$ cat config.mk
export PLATFORM = ihp-sg13g2
export DESIGN_NAME = inst_encode_writer
export DESIGN_NICKNAME = d
export VERILOG_FILES = /design/src/rtl/inst_encode_writer_pkg.sv /design/src/rtl/inst_encode_writer_comb.sv /design/src/rtl/inst_encode_writer.sv
export SDC_FILE = /design/constraint.sdc
export NUM_CORES = 1
export LEC_CHECK = 0
export ABC_AREA = 1
export BUFFER_PORTS_ARGS = -buffer_cell sg13g2_buf_2
export CAP_MARGIN = 30
export CORE_MARGIN = 20
export CORE_UTILIZATION = 55
export DETAILED_ROUTE_END_ITERATION = 8
export PLACE_DENSITY_LB_ADDON = 0.2
export SYNTH_ARGS = -nofsm -noshare
export SYNTH_HDL_FRONTEND = slang
export SYNTH_SLANG_ARGS = --single-unit
$ cat constraint.sdc
create_clock -name clk -period 3.2 [get_ports clk]
set_input_delay 0.32 -clock clk [delete_from_list [all_inputs] [get_ports clk]]
set_output_delay 0.32 -clock clk [all_outputs]
set_load 0.01 [all_outputs]
$ cat src/rtl/inst_encode_writer_pkg.sv
// Shared RV32I encoder definitions: format codes, base opcodes, request struct
// and an immediate range helper.
package inst_encode_writer_pkg;

  localparam logic [2:0] FMT_R = 3'd0;
  localparam logic [2:0] FMT_I = 3'd1;
  localparam logic [2:0] FMT_S = 3'd2;
  localparam logic [2:0] FMT_B = 3'd3;
  localparam logic [2:0] FMT_U = 3'd4;
  localparam logic [2:0] FMT_J = 3'd5;

  localparam logic [6:0] OPC_LUI    = 7'h37;
  localparam logic [6:0] OPC_AUIPC  = 7'h17;
  localparam logic [6:0] OPC_JAL    = 7'h6F;
  localparam logic [6:0] OPC_JALR   = 7'h67;
  localparam logic [6:0] OPC_BRANCH = 7'h63;
  localparam logic [6:0] OPC_LOAD   = 7'h03;
  localparam logic [6:0] OPC_STORE  = 7'h23;
  localparam logic [6:0] OPC_OPIMM  = 7'h13;
  localparam logic [6:0] OPC_OP     = 7'h33;

  typedef struct packed {
    logic [2:0]  fmt;
    logic [6:0]  opcode;
    logic [2:0]  funct3;
    logic [6:0]  funct7;
    logic [4:0]  rd;
    logic [4:0]  rs1;
    logic [4:0]  rs2;
    logic [31:0] imm;
  } enc_req_t;

  // True when v fits a signed field whose sign bit is v[msb].
  function automatic logic sext_ok(input logic [31:0] v, input int unsigned msb);
    logic [31:0] t;
    t = $signed(v) >>> msb;
    return (t == '0) || (t == '1);
  endfunction

endpackage

$ cat src/rtl/inst_encode_writer_comb.sv
// Combinational RV32I field packing with immediate range check.
module inst_encode_writer_comb
  import inst_encode_writer_pkg::*;
(
  input  enc_req_t    i_req,
  output logic [31:0] o_word,
  output logic        o_range_err
);

  logic [31:0] w_imm;
  logic        w_shift;

  assign w_imm = i_req.imm;
  // Only OP-IMM slli/srli/srai carry funct7; loads with funct3 1/5 are plain I-type.
  assign w_shift = (i_req.opcode == OPC_OPIMM) &&
                   ((i_req.funct3 == 3'd1) || (i_req.funct3 == 3'd5));

  always_comb begin
    o_word      = '0;
    o_range_err = 1'b0;
    case (i_req.fmt)
      FMT_R: o_word = {i_req.funct7, i_req.rs2, i_req.rs1, i_req.funct3, i_req.rd, i_req.opcode};
      FMT_I: begin
        if (w_shift) begin
          o_word      = {i_req.funct7, w_imm[4:0], i_req.rs1, i_req.funct3, i_req.rd, i_req.opcode};
          o_range_err = (w_imm[31:5] != '0);
        end else begin
          o_word      = {w_imm[11:0], i_req.rs1, i_req.funct3, i_req.rd, i_req.opcode};
          o_range_err = !sext_ok(w_imm, 11);
        end
      end
      FMT_S: begin
        o_word      = {w_imm[11:5], i_req.rs2, i_req.rs1, i_req.funct3, w_imm[4:0], i_req.opcode};
        o_range_err = !sext_ok(w_imm, 11);
      end
      FMT_B: begin
        o_word      = {w_imm[12], w_imm[10:5], i_req.rs2, i_req.rs1, i_req.funct3,
                       w_imm[4:1], w_imm[11], i_req.opcode};
        o_range_err = !sext_ok(w_imm, 12) || w_imm[0];
      end
      FMT_U: begin
        o_word      = {w_imm[31:12], i_req.rd, i_req.opcode};
        o_range_err = (w_imm[11:0] != '0);
      end
      FMT_J: begin
        o_word      = {w_imm[20], w_imm[10:1], w_imm[11], w_imm[19:12], i_req.rd, i_req.opcode};
        o_range_err = !sext_ok(w_imm, 20) || w_imm[0];
      end
      default: o_range_err = 1'b1;
    endcase
  end

endmodule

$ cat src/rtl/inst_encode_writer.sv
// Encodes decoded instruction fields and streams the words into instruction
// memory at consecutive addresses through a stallable write port.
module inst_encode_writer
  import inst_encode_writer_pkg::*;
#(
  parameter int unsigned       ADDR_W    = 16,
  parameter logic [ADDR_W-1:0] BASE_ADDR = '0
) (
  input  logic              clk,
  input  logic              rst,
  input  logic              start,
  input  logic              in_valid,
  output logic              in_ready,
  input  logic [2:0]        in_fmt,
  input  logic [6:0]        in_opcode,
  input  logic [2:0]        in_funct3,
  input  logic [6:0]        in_funct7,
  input  logic [4:0]        in_rd,
  input  logic [4:0]        in_rs1,
  input  logic [4:0]        in_rs2,
  input  logic [31:0]       in_imm,
  input  logic              in_last,
  output logic              mem_we,
  output logic [ADDR_W-1:0] mem_addr,
  output logic [31:0]       mem_wdata,
  input  logic              mem_ready,
  output logic              done,
  output logic              err_range,
  output logic [ADDR_W:0]   word_count
);

  localparam logic [1:0] S_IDLE  = 2'd0;
  localparam logic [1:0] S_RUN   = 2'd1;
  localparam logic [1:0] S_WRITE = 2'd2;
  localparam logic [1:0] S_DONE  = 2'd3;

  logic [1:0]        r_state;
  logic              r_last;
  logic [ADDR_W-1:0] r_addr;
  logic [31:0]       r_wdata;
  logic              r_err;
  logic [ADDR_W:0]   r_cnt;

  enc_req_t    w_req;
  logic [31:0] w_word;
  logic        w_range_err;
  logic        w_accept;
  logic        w_wr_done;
  logic        w_start_ok;

  assign w_req = '{fmt: in_fmt, opcode: in_opcode, funct3: in_funct3, funct7: in_funct7,
                   rd: in_rd, rs1: in_rs1, rs2: in_rs2, imm: in_imm};

  inst_encode_writer_comb u_comb (
    .i_req       (w_req),
    .o_word      (w_word),
    .o_range_err (w_range_err)
  );

  assign mem_we     = (r_state == S_WRITE);
  assign mem_addr   = r_addr;
  assign mem_wdata  = r_wdata;
  assign done       = (r_state == S_DONE);
  assign err_range  = r_err;
  assign word_count = r_cnt;

  // mem_ready feeds in_ready combinationally so the stream sustains 1 word/cycle.
  assign in_ready   = (r_state == S_RUN) || (mem_we && mem_ready && !r_last);
  assign w_accept   = in_valid && in_ready;
  assign w_wr_done  = mem_we && mem_ready;
  assign w_start_ok = start && ((r_state == S_IDLE) || (r_state == S_DONE));

  always_ff @(posedge clk or posedge rst) begin
    if (rst) begin
      r_state <= S_IDLE;
      r_last  <= 1'b0;
      r_addr  <= BASE_ADDR;
      r_wdata <= '0;
      r_err   <= 1'b0;
      r_cnt   <= '0;
    end else begin
      if (w_start_ok) begin
        r_state <= S_RUN;
        r_addr  <= BASE_ADDR;
        r_cnt   <= '0;
        r_err   <= 1'b0;
      end
      if (w_wr_done) begin
        r_addr  <= r_addr + ADDR_W'(4);
        r_cnt   <= r_cnt + 1'b1;
        r_state <= r_last ? S_DONE : S_RUN;
      end
      if (w_accept) begin
        r_wdata <= w_word;
        r_last  <= in_last;
        r_state <= S_WRITE;
        if (w_range_err) r_err <= 1'b1;
      end
    end
  end

endmodule

==> impl_metrics.env, run 1 <==
export IMPL_min_period_ns=1.54
export IMPL_synthCells=449
export IMPL_r2r_cells=11
export IMPL_violations="fanout limit"
export IMPL_vias_per_cell=5.85
export IMPL_drtIter0Drc=229
export IMPL_dpl_worst_slack_ns=1.65
export IMPL_final_nets=697
export IMPL_crit_type="reg -> reg"
export IMPL_p_int_mw=2.09
export IMPL_r2r_end="mem_wdata[25]"
export IMPL_hpwl_um=13100
export IMPL_initial_core_util_pct=58.5
export IMPL_timing_final_max_slew_violations=0
export IMPL_crit_start="r_state[1]"
export IMPL_path_clk_slew_ns=0.03
export IMPL_num_io_pins=142
export IMPL_root_buffer="buf_4"
export IMPL_swShare_pct=24.7
export IMPL_synthFlopType="dfrbpq_1"
export IMPL_grt_ovfl_total=0
export IMPL_min_period_over_period_pct=48.2
export IMPL_min_path_type="in -> reg"
export IMPL_yosys_area_top_type="dfrbpq_1"
export IMPL_yosysTopAreaCellShare_pct=50.9
export IMPL_n_tap_cell=0
export IMPL_ant_nets=0
export IMPL_postCtsSetupBuffers=0
export IMPL_pwr_share_comb_pct=22.3
export IMPL_worst_pin_slew_ns=0.330
export IMPL_place_gp_congestion=0.623
export IMPL_holdCritStartpoint="in_opcode[4]"
export IMPL_yosysWarnings=1
export IMPL_wl_per_cell_um=25.1
export IMPL_dpl_cell_area_sq_um=7830
export IMPL_core_area_sq_um=11000
export IMPL_clockPowerShare_pct=22.4
export IMPL_wirelength_um=15900
export IMPL_grt_pass1_wl_um=24400
export IMPL_p_sw_uw=687
export IMPL_syn_to_final_growth_pct=28.5
export IMPL_drc=0
export IMPL_ys_ff_latch=67
export IMPL_ir_worst_vdd_mv=8.78
export IMPL_cp_start_kind="flop"
export IMPL_netlist_top_cells_area="dfrbpq_1, nand2_1, nor2_1, a21oi_1, o21ai_1"
export IMPL_row_count=27
export IMPL_synth_xor_area_share_pct=0
export IMPL_dieArea_sq_um=22000
export IMPL_min_path_cells=3
export IMPL_nFillCells=508
export IMPL_rsz0062_at_grt="false"
export IMPL_clock_latency_ns=0.33
export IMPL_tns_ns=0
export IMPL_finalHoldViolations=0
export IMPL_max_cap_violations=0
export IMPL_power_density_nw_per_um2=336
export IMPL_cts_buffer_depth=2
export IMPL_yosysMostFrequentCell="nand2_1"
export IMPL_cp_max_fo=8
export IMPL_holdBufCountCts=0
export IMPL_numCtsBuffers=17
export IMPL_synth_area_per_cell_sq_um=14.4
export IMPL_synth_compound_area_share_pct=15.7
export IMPL_synth_seq_area_share_pct=50.9
export IMPL_required_ns=3.40
export IMPL_cts_resized_gates=0
export IMPL_die_x_um=148
export IMPL_synth_comb_area_leader="simple AND/OR/NAND/NOR gates"
export IMPL_fin_ws_ns=1.66
export IMPL_final_layout_size_suffix_gt1_share_pct=26.9
export IMPL_synth_distinct_cells=29
export IMPL_io_buffers=139
export IMPL_synthTopCellsByCount="nand2_1, dfrbpq_1, nor2_1"
export IMPL_min_to="mem_wdata[4]"
export IMPL_synthSimpleGateAreaFrac_pct=27.2
export IMPL_synth_mux_area_share_pct=0.281
export IMPL_slew_headroom_pct=86.8
export IMPL_vias=3713
export IMPL_first_global_vias=3686
export IMPL_antenna_found_initial=0
export IMPL_firstDrtPassIters=4
export IMPL_cts_sinks=67
export IMPL_leakage_nw=224
export IMPL_crit_arrival_ns=1.74
export IMPL_gr_usage_all_layers_pct=10.0
export IMPL_fin_skew_ns=0.00368
export IMPL_fanout_violations=1
export IMPL_finalSetupViolations=0
export IMPL_reg2reg_slack_ns=1.66
export IMPL_r2r_start="r_state[1]"
export IMPL_diodes=0
export IMPL_grt_max_degree=17
export IMPL_die_y_um=148
export IMPL_h_tree_depth=4
export IMPL_status="complete, but fails checks"
export IMPL_finalInstanceArea_sq_um=8290
export IMPL_synth_area_sq_um=6450
export IMPL_clock_fmax_ghz=0.648
export IMPL_power_frac_seq_pct=55.3
export IMPL_cp_end_kind="flop"
export IMPL_cts_tree="built"
power groups by stage:
stage | clock [mW] | combinational, mW | sequential (mW)
6_report | 0.623 | 0.621 | 1.54
5_1_grt | 0.667 | 0.696 | 1.56
3_3_place_gp | 0 | 0.607 | 1.55
3_5_place_dp | 0 | 0.631 | 1.55
2_1_floorplan | 0 | 0.277 | 1.58
4_1_cts | 0.634 | 0.631 | 1.54
how the worst max path moves through the flow:
stage                                to  slack [ns]
final                     mem_wdata[25]        1.66
after global routing      mem_wdata[25]        1.49
after floorplan               err_range        1.50
after detailed placement  mem_wdata[25]        1.65
after CTS                 mem_wdata[25]        1.67
after global placement    mem_wdata[27]        1.71
cell usage in the layout, fill, tap and decap left out, types with 10 or more instances in the layout:
| cell | synthesis | routed |
|---|---|---|
| buf_2 | 4 | 139 |
| nand2_1 | 81 | 81 |
| dfrbpq_1 | 67 | 67 |
| inv_1 | 49 | 62 |
| nor2_1 | 59 | 59 |
| a21oi_1 | 38 | 38 |
| o21ai_1 | 34 | 34 |
| buf_1 | 8 | 28 |
| nand3_1 | 25 | 25 |
| a22oi_1 | 25 | 25 |
| buf_8 | 0 | 16 |
| and2_1 | 10 | 10 |
cells by family after synthesis:
family,count (synthesis)
AND/OR/NAND/NOR,214
AO/OA/AOI/OAI,103
other,1
flip-flops,67
buffers and inverters,63
multiplexers,1
worst max-delay path, cell delays in order (launching register included):
cell and delay, ns:
dfrbpq_1 0.20, inv_1 0.06, nor2_2 0.09, nand2_2 0.06, o21ai_1 0.13, nand2_2 0.16, inv_4 0.06, buf_1 0.15
buf_1 0.19, buf_1 0.19, nor2_1 0.06, a21oi_1 0.07
routing by layer:
metal	track usage [%]	routed length (um)	vias up
Metal1	-	-	1916
Metal2	25.5	8070	1661
Metal3	15.7	7170	132
Metal4	0.170	644	4
Metal5	0	22	-
cell type report:
| cell class | instances | area [sq um] | share of cell area (%) |
|---|---|---|---|
| clock buffers | 17 | 392 | 4.73 |
| clock inverters | 13 | 70.8 | 0.854 |
| inverters | 51 | 285 | 3.44 |
| multi-input cells | 318 | 2780 | 33.5 |
| flip-flops and latches | 67 | 3280 | 39.6 |
| tie cells | 2 | 14.5 | 0.175 |
| repair buffers | 167 | 1460 | 17.7 |
sequential cells by signal (all words and copies together), names as in the netlist:
register / count
mem_wdata: 32
word_count: 17
mem_addr: 14
r_state: 2
err_range: 1
r_last: 1
stage by stage:
stage	hold slack [ns]	utilization, %	std cells	power, mW
3_5_place_dp	0.282	71.0	605	2.18
3_3_place_gp	0.277	71.0	605	2.15
4_1_cts	0.158	75.2	635	2.81
5_1_grt	0.146	75.2	635	2.92
6_report	0.171	75.2	635	2.78
2_1_floorplan	0.294	-	450	1.85
Power figures use the tool's default switching activity.
==> run 2: changes to the inputs <==
--- a/config.mk
+++ b/config.mk
@@ -9,7 +9,7 @@
 export BUFFER_PORTS_ARGS = -buffer_cell sg13g2_buf_2
 export CAP_MARGIN = 30
 export CORE_MARGIN = 20
-export CORE_UTILIZATION = 55
+export CORE_UTILIZATION = 46
 export DETAILED_ROUTE_END_ITERATION = 8
 export PLACE_DENSITY_LB_ADDON = 0.2
 export SYNTH_ARGS = -nofsm -noshare
==> constraint.sdc (replaced) <==
create_clock -name clk -period 1.3 [get_ports clk]
set_input_delay 0.13 -clock clk [delete_from_list [all_inputs] [get_ports clk]]
set_output_delay 0.13 -clock clk [all_outputs]
set_load 0.01 [all_outputs]
==> run 2 against run 1 <==
- worst setup slack got worse by 1.6 ns
- sequential cell count did not move
- clock skew barely moved
- die area rose by 14%
- critical path type unchanged
- critical path depth fell by 3
- cell area rose by 6.2%
- maximum frequency rose by 23%
- first-iteration DRC count rose by 2.2%
- total power rose to 2.5 times the previous value
- the flow still finishes with violations (fanout limit)
- worst hold slack got worse by 0.15 ns
==> impl_metrics.env, run 2 (synthesis gave the netlist of run 1 again) <==
export IMPL_fanout_violations=1
export IMPL_num_io_pins=142
export IMPL_vias_per_cell=5.66
export IMPL_grt_max_degree=17
export IMPL_ant_nets=0
export IMPL_first_global_vias=3872
export IMPL_dp_cells=623
export IMPL_drc=0
export IMPL_grt_ovfl_total=0
export IMPL_rsz0062_at_grt="true"
export IMPL_slew_headroom_pct=87.3
export IMPL_path_clk_slew_ns=0.03
export IMPL_largest_reg_flops=32
export IMPL_drtIter0Drc=234
export IMPL_seq_area_sq_um=3290
export IMPL_power_frac_seq_pct=53.8
export IMPL_clock_latency_ns=0.33
export IMPL_dieArea_sq_um=25100
export IMPL_worst_pin_slew_ns=0.320
export IMPL_required_ns=1.50
export IMPL_vias=3819
export IMPL_cp_max_fo=4
export IMPL_swShare_pct=24.9
export IMPL_hpwl_um=13600
export IMPL_power_density_nw_per_um2=799
export IMPL_syn_to_final_growth_pct=36.5
export IMPL_core_area_sq_um=13400
export IMPL_numCtsBuffers=17
export IMPL_ir_worst_vdd_mv=9.98
export IMPL_cts_buffer_depth=2
export IMPL_finalInstanceArea_sq_um=8800
export IMPL_grt_busiest_layer="Metal2"
export IMPL_die_y_um=158
export IMPL_clockPowerShare_pct=22.2
export IMPL_place_gp_congestion=0.593
export IMPL_finalHoldViolations=0
export IMPL_pwr_share_comb_pct=24.0
export IMPL_cts_tree="built"
export IMPL_io_buffers=139
export IMPL_row_count=30
export IMPL_grtUsagemetal2_pct=23.0
export IMPL_violations="fanout limit"
export IMPL_cp_start_kind="flop"
export IMPL_cp_end_kind="flop"
export IMPL_firstDrtPassIters=4
export IMPL_die_x_um=158
export IMPL_h_tree_depth=4
export IMPL_clock_fmax_ghz=0.796
export IMPL_cp_slowest_cell="dfrbpq_1"
export IMPL_p_int_mw=5.28
export IMPL_fin_cells=675
export IMPL_wl_per_cell_um=25.2
export IMPL_n_tap_cell=0
export IMPL_mostFrequentLayoutCell="buf_2"
export IMPL_antenna_found_initial=0
export IMPL_gr_usage_all_layers_pct=9.09
export IMPL_final_layout_size_suffix_gt1_share_pct=29.6
export IMPL_leakage_nw=337
export IMPL_grt_pass1_wl_um=25800
export IMPL_min_period_over_period_pct=96.7
export IMPL_max_cap_violations=0
export IMPL_p_sw_mw=1.75
export IMPL_crit_type="reg -> reg"
export IMPL_status="complete, but fails checks"
export IMPL_min_path_type="in -> reg"
export IMPL_root_buffer="buf_4"
export IMPL_nFillCells=717
export IMPL_fin_skew_ns=0.00328
export IMPL_crit_chain="nand4_1 -> nor3_2 -> nand3_1 -> nor2_2 -> inv_1 -> nor2b_2 -> nand2_2 -> o21ai_1"
export IMPL_cpPeakStageDelay_ns=0.22
export IMPL_timing_final_max_slew_violations=0
export IMPL_crit_arrival_ns=1.45
export IMPL_final_cell_mix="buf_2, nand2_1, dfrbpq_1"
export IMPL_cts_sinks=67
export IMPL_dpl_cell_area_sq_um=8020
export IMPL_min_period_ns=1.26
export IMPL_initial_core_util_pct=48.2
export IMPL_wirelength_um=17000
export IMPL_critPathTopFamily="simple AND/OR/NAND/NOR gates"
export IMPL_critical_path_buf_inv_count=1
export IMPL_diodes=0
export IMPL_finalSetupViolations=0
export IMPL_use_metal4_pct=0
export IMPL_final_nets=737
export IMPL_grt_util_metal3_pct=14.3
export IMPL_multiInputGateArea_sq_um=2810
-- run 2: cell types whose count changed in the layout (fill, tap and decap cells not counted), sizes merged --
cell and change:
buf +30, dlygate4sd3 +10
-- run 2: worst paths after layout --
kind / startpoint / endpoint / slack [ns] / depth (start not counted)
max in group asynchronous: rst / word_count[16] / 0.84 / 4
hold reg to reg: mem_wdata[9] / mem_wdata[9] / 0.29 / 2
setup reg to reg: word_count[8] / word_count[16] / 0.04 / 8
min in group asynchronous: rst / r_state[1] / 0.07 / 2
setup / recovery: word_count[8] / word_count[16] / 0.04 / 8
hold / removal: in_funct7[6] / mem_wdata[31] / 0.02 / 3
-- run 2: final cells by class --
class                      count  area share (%)
sequential                    67            37.4
multi-input combinational    318            32.0
timing repair buffer         207            21.9
clock buffer                  17            4.45
inverter                      51            3.32
clock inverter                13           0.804
tie                            2           0.165
-- run 2: what timing repair did --
item                                    4_1_cts  5_1_grt
hold buffers                                 10        0
pin swaps                                     1       11
gates resized for setup                       1       20
endpoints found under the setup margin        3       41
endpoints found under the hold margin         9        0
setup buffers                                 1       11
-- run 2: tightest hold or removal path, stage by stage --
cell and delay, ns:
buf_2 0.06, a21oi_1 0.07, a22oi_1 0.05
-- run 2: metal layers --
| layer | wire [um] | part of all wire (%) |
|---|---|---|
| Metal4 | 553 | 3.3 |
| Metal5 | 0 | 0 |
| Metal3 | 7450 | 44 |
| Metal2 | 8980 | 53 |
-- run 2: power groups by stage --
stage	clock, mW	combinational [mW]	sequential [mW]
after floorplan	0	0.682	3.87
after global placement	0	1.59	3.79
after detailed placement	0	1.63	3.80
after CTS	1.60	1.65	3.77
after global routing	1.70	1.88	3.82
final	1.56	1.69	3.78
-- run 2: metrics by stage --
step	power (mW)	TNS [ns]	worst slack (ns)	utilization (%)	hold WS, ns
after detailed placement	5.43	0	0.00359	59.9	0.282
after global placement	5.37	0	0.0436	59.9	0.279
final	7.03	0	0.0433	65.7	0.0240
after floorplan	4.56	0	0.108	-	0.233
after CTS	7.03	0	0.0196	64.7	0.00446
after global routing	7.41	-0.140	-0.0675	65.7	0.0113
==> run 3: changes to the inputs <==
--- a/config.mk
+++ b/config.mk
@@ -8,8 +8,10 @@
 export ABC_AREA = 1
 export BUFFER_PORTS_ARGS = -buffer_cell sg13g2_buf_2
 export CAP_MARGIN = 30
+export CELL_PAD_IN_SITES_DETAIL_PLACEMENT = 1
+export CELL_PAD_IN_SITES_GLOBAL_PLACEMENT = 2
 export CORE_MARGIN = 20
-export CORE_UTILIZATION = 46
+export CORE_UTILIZATION = 28
 export DETAILED_ROUTE_END_ITERATION = 8
 export PLACE_DENSITY_LB_ADDON = 0.2
 export SYNTH_ARGS = -nofsm -noshare
==> run 3 against run 2 <==
- clock power increased by 69%
- the run still ends with fanout limit unresolved
- combinational power hardly changed
- critical path type unchanged
- largest cell class unchanged
- wire length rose by 13%
==> impl_metrics.env, run 3 (synthesis gave the netlist of run 1 again) <==
export IMPL_numCtsBuffers=17
export IMPL_antenna_found_initial=0
export IMPL_firstDrtPassIters=6
export IMPL_n_tap_cell=0
export IMPL_r2r_start="mem_addr[4]"
export IMPL_status="complete, but fails checks"
export IMPL_min_path_type="in -> reg"
export IMPL_clock_fmax_ghz=0.814
export IMPL_grt_pass1_wl_um=28500
export IMPL_vias_per_cell=5.58
export IMPL_ant_nets=0
export IMPL_cp_common_cell="nand2_2"
export IMPL_dieArea_sq_um=36800
export IMPL_holdCritStartpoint="in_opcode[3]"
export IMPL_first_global_vias=3979
export IMPL_ir_worst_vdd_mv=21.3
export IMPL_holdBufCountCts=0
export IMPL_initial_core_util_pct=28.9
export IMPL_h_tree_depth=4
export IMPL_clock_latency_ns=0.29
export IMPL_wl_per_cell_um=28.9
export IMPL_final_layout_size_suffix_gt1_share_pct=30.2
export IMPL_core_area_sq_um=22300
export IMPL_reg2reg_slack_ns=0.07
export IMPL_diodes=0
export IMPL_crit_start="mem_addr[4]"
export IMPL_grt_ovfl_total=0
export IMPL_root_buffer="buf_8"
export IMPL_cpPeakStageDelay_ns=0.19
export IMPL_timing_final_max_slew_violations=0
export IMPL_slew_headroom_pct=85.9
export IMPL_min_period_ns=1.23
export IMPL_critPathTopFamily="simple AND/OR/NAND/NOR gates"
export IMPL_crit_arrival_ns=1.40
export IMPL_cp_max_fo=3
export IMPL_cp_end_kind="flop"
export IMPL_finalHoldViolations=0
export IMPL_crit_type="reg -> reg"
export IMPL_fin_skew_ns=0.00315
export IMPL_vias=3710
export IMPL_gr_usage_all_layers_pct=7.03
export IMPL_leakage_nw=827
export IMPL_drtIter0Drc=127
export IMPL_finalPower_mw=8.12
export IMPL_tns_ns=0
export IMPL_crit_chain="nand3_1 -> nor2_2 -> nand2_2 -> nor2_2 -> nand2_2 -> nor2b_2 -> nand2_2 -> nor2b_2 -> buf_1 -> a21oi_1 -> nor2b_1"
export IMPL_grt_max_degree=17
export IMPL_finalSetupViolations=0
export IMPL_io_buffers=139
export IMPL_largest_reg_flops=32
export IMPL_min_period_over_period_pct=94.5
export IMPL_final_nets=727
export IMPL_cts_buffer_depth=2
export IMPL_row_count=39
export IMPL_critical_path_buf_inv_count=1
export IMPL_place_gp_congestion=0.567
export IMPL_path_clk_slew_ns=0.03
export IMPL_worst_pin_slew_ns=0.354
export IMPL_die_y_um=192
export IMPL_hpwl_um=15800
export IMPL_max_cap_violations=0
export IMPL_cp_slowest_cell="dfrbpq_2"
export IMPL_num_io_pins=142
export IMPL_violations="fanout limit"
export IMPL_fanout_violations=1
export IMPL_wirelength_um=19200
export IMPL_worstSetupPathDepth=11
export IMPL_required_ns=1.47
export IMPL_syn_to_final_growth_pct=39.3
export IMPL_min_path_cells=3
export IMPL_rsz0062_at_grt="true"
export IMPL_final_cell_mix="buf_2, nand2_1, dfrbpq_1"
export IMPL_power_density_nw_per_um2=904
export IMPL_cts_sinks=67
export IMPL_r2r_cells=11
export IMPL_mostFrequentLayoutCell="buf_2"
export IMPL_drc=0
export IMPL_die_x_um=192
export IMPL_cp_start_kind="flop"
export IMPL_cts_tree="built"
==> run 3: changes by cell type in the layout (fill, tap and decap cells not counted), sizes merged <==
| cell | before | now |
|---|---|---|
| dlygate4sd3 | 10 | 0 |
==> run 3: worst min-delay path, cell delays in order <==
cell and delay [ns]:
buf_2 0.06, nand3_1 0.04, o21ai_1 0.04
==> run 3: final timing paths <==
path / to
setup / recovery: mem_addr[14]
hold / removal: mem_wdata[3]
setup reg to reg: mem_addr[14]
hold reg to reg: mem_wdata[15]
max in group asynchronous: mem_wdata[10]
min in group asynchronous: mem_addr[7]
==> run 3: metal layers <==
| layer | wire (um) | GRT usage, % |
|---|---|---|
| Metal3 | 8330 | 10.9 |
| Metal5 | 18 | 0 |
| Metal2 | 10700 | 18.1 |
| Metal4 | 168 | 0 |
==> run 3: through the flow <==
stage          setup slack (ns)  area (sq um)  hold slack (ns)  std cells  util (%)
2_1_floorplan             0.108          6460            0.233        450         -
3_3_place_gp            -0.0454          8010            0.278        623      35.9
3_5_place_dp            -0.0718          8010            0.283        623      35.9
4_1_cts                  0.0133          8840           0.0111        653      39.7
5_1_grt                 -0.0346          8980          0.00746        665      40.3
6_report                 0.0714          8980           0.0234        665      40.3
==> run 3: power breakdown <==
group	internal (mW)	switching (mW)
Combinational	0.729	0.980
Clock	1.87	0.769
Sequential	3.58	0.194
Total	6.18	1.94
==> run 3: cell type report <==
class / instances / area, sq um
flip-flops and latches: 67 / 3290
repair buffers: 197 / 1750
multi-input cells: 318 / 2820
clock inverters: 13 / 70.8
tie cells: 2 / 14.5
inverters: 51 / 290
clock buffers: 17 / 749
fillers: 1639 / 13300
==> run 3: what timing repair did <==
item                                    4_1_cts  5_1_grt
resized for setup                             3       18
setup buffers                                 0       12
pin swaps                                     0        8
endpoints found under the setup margin        3       25
gates cloned                                  0        0
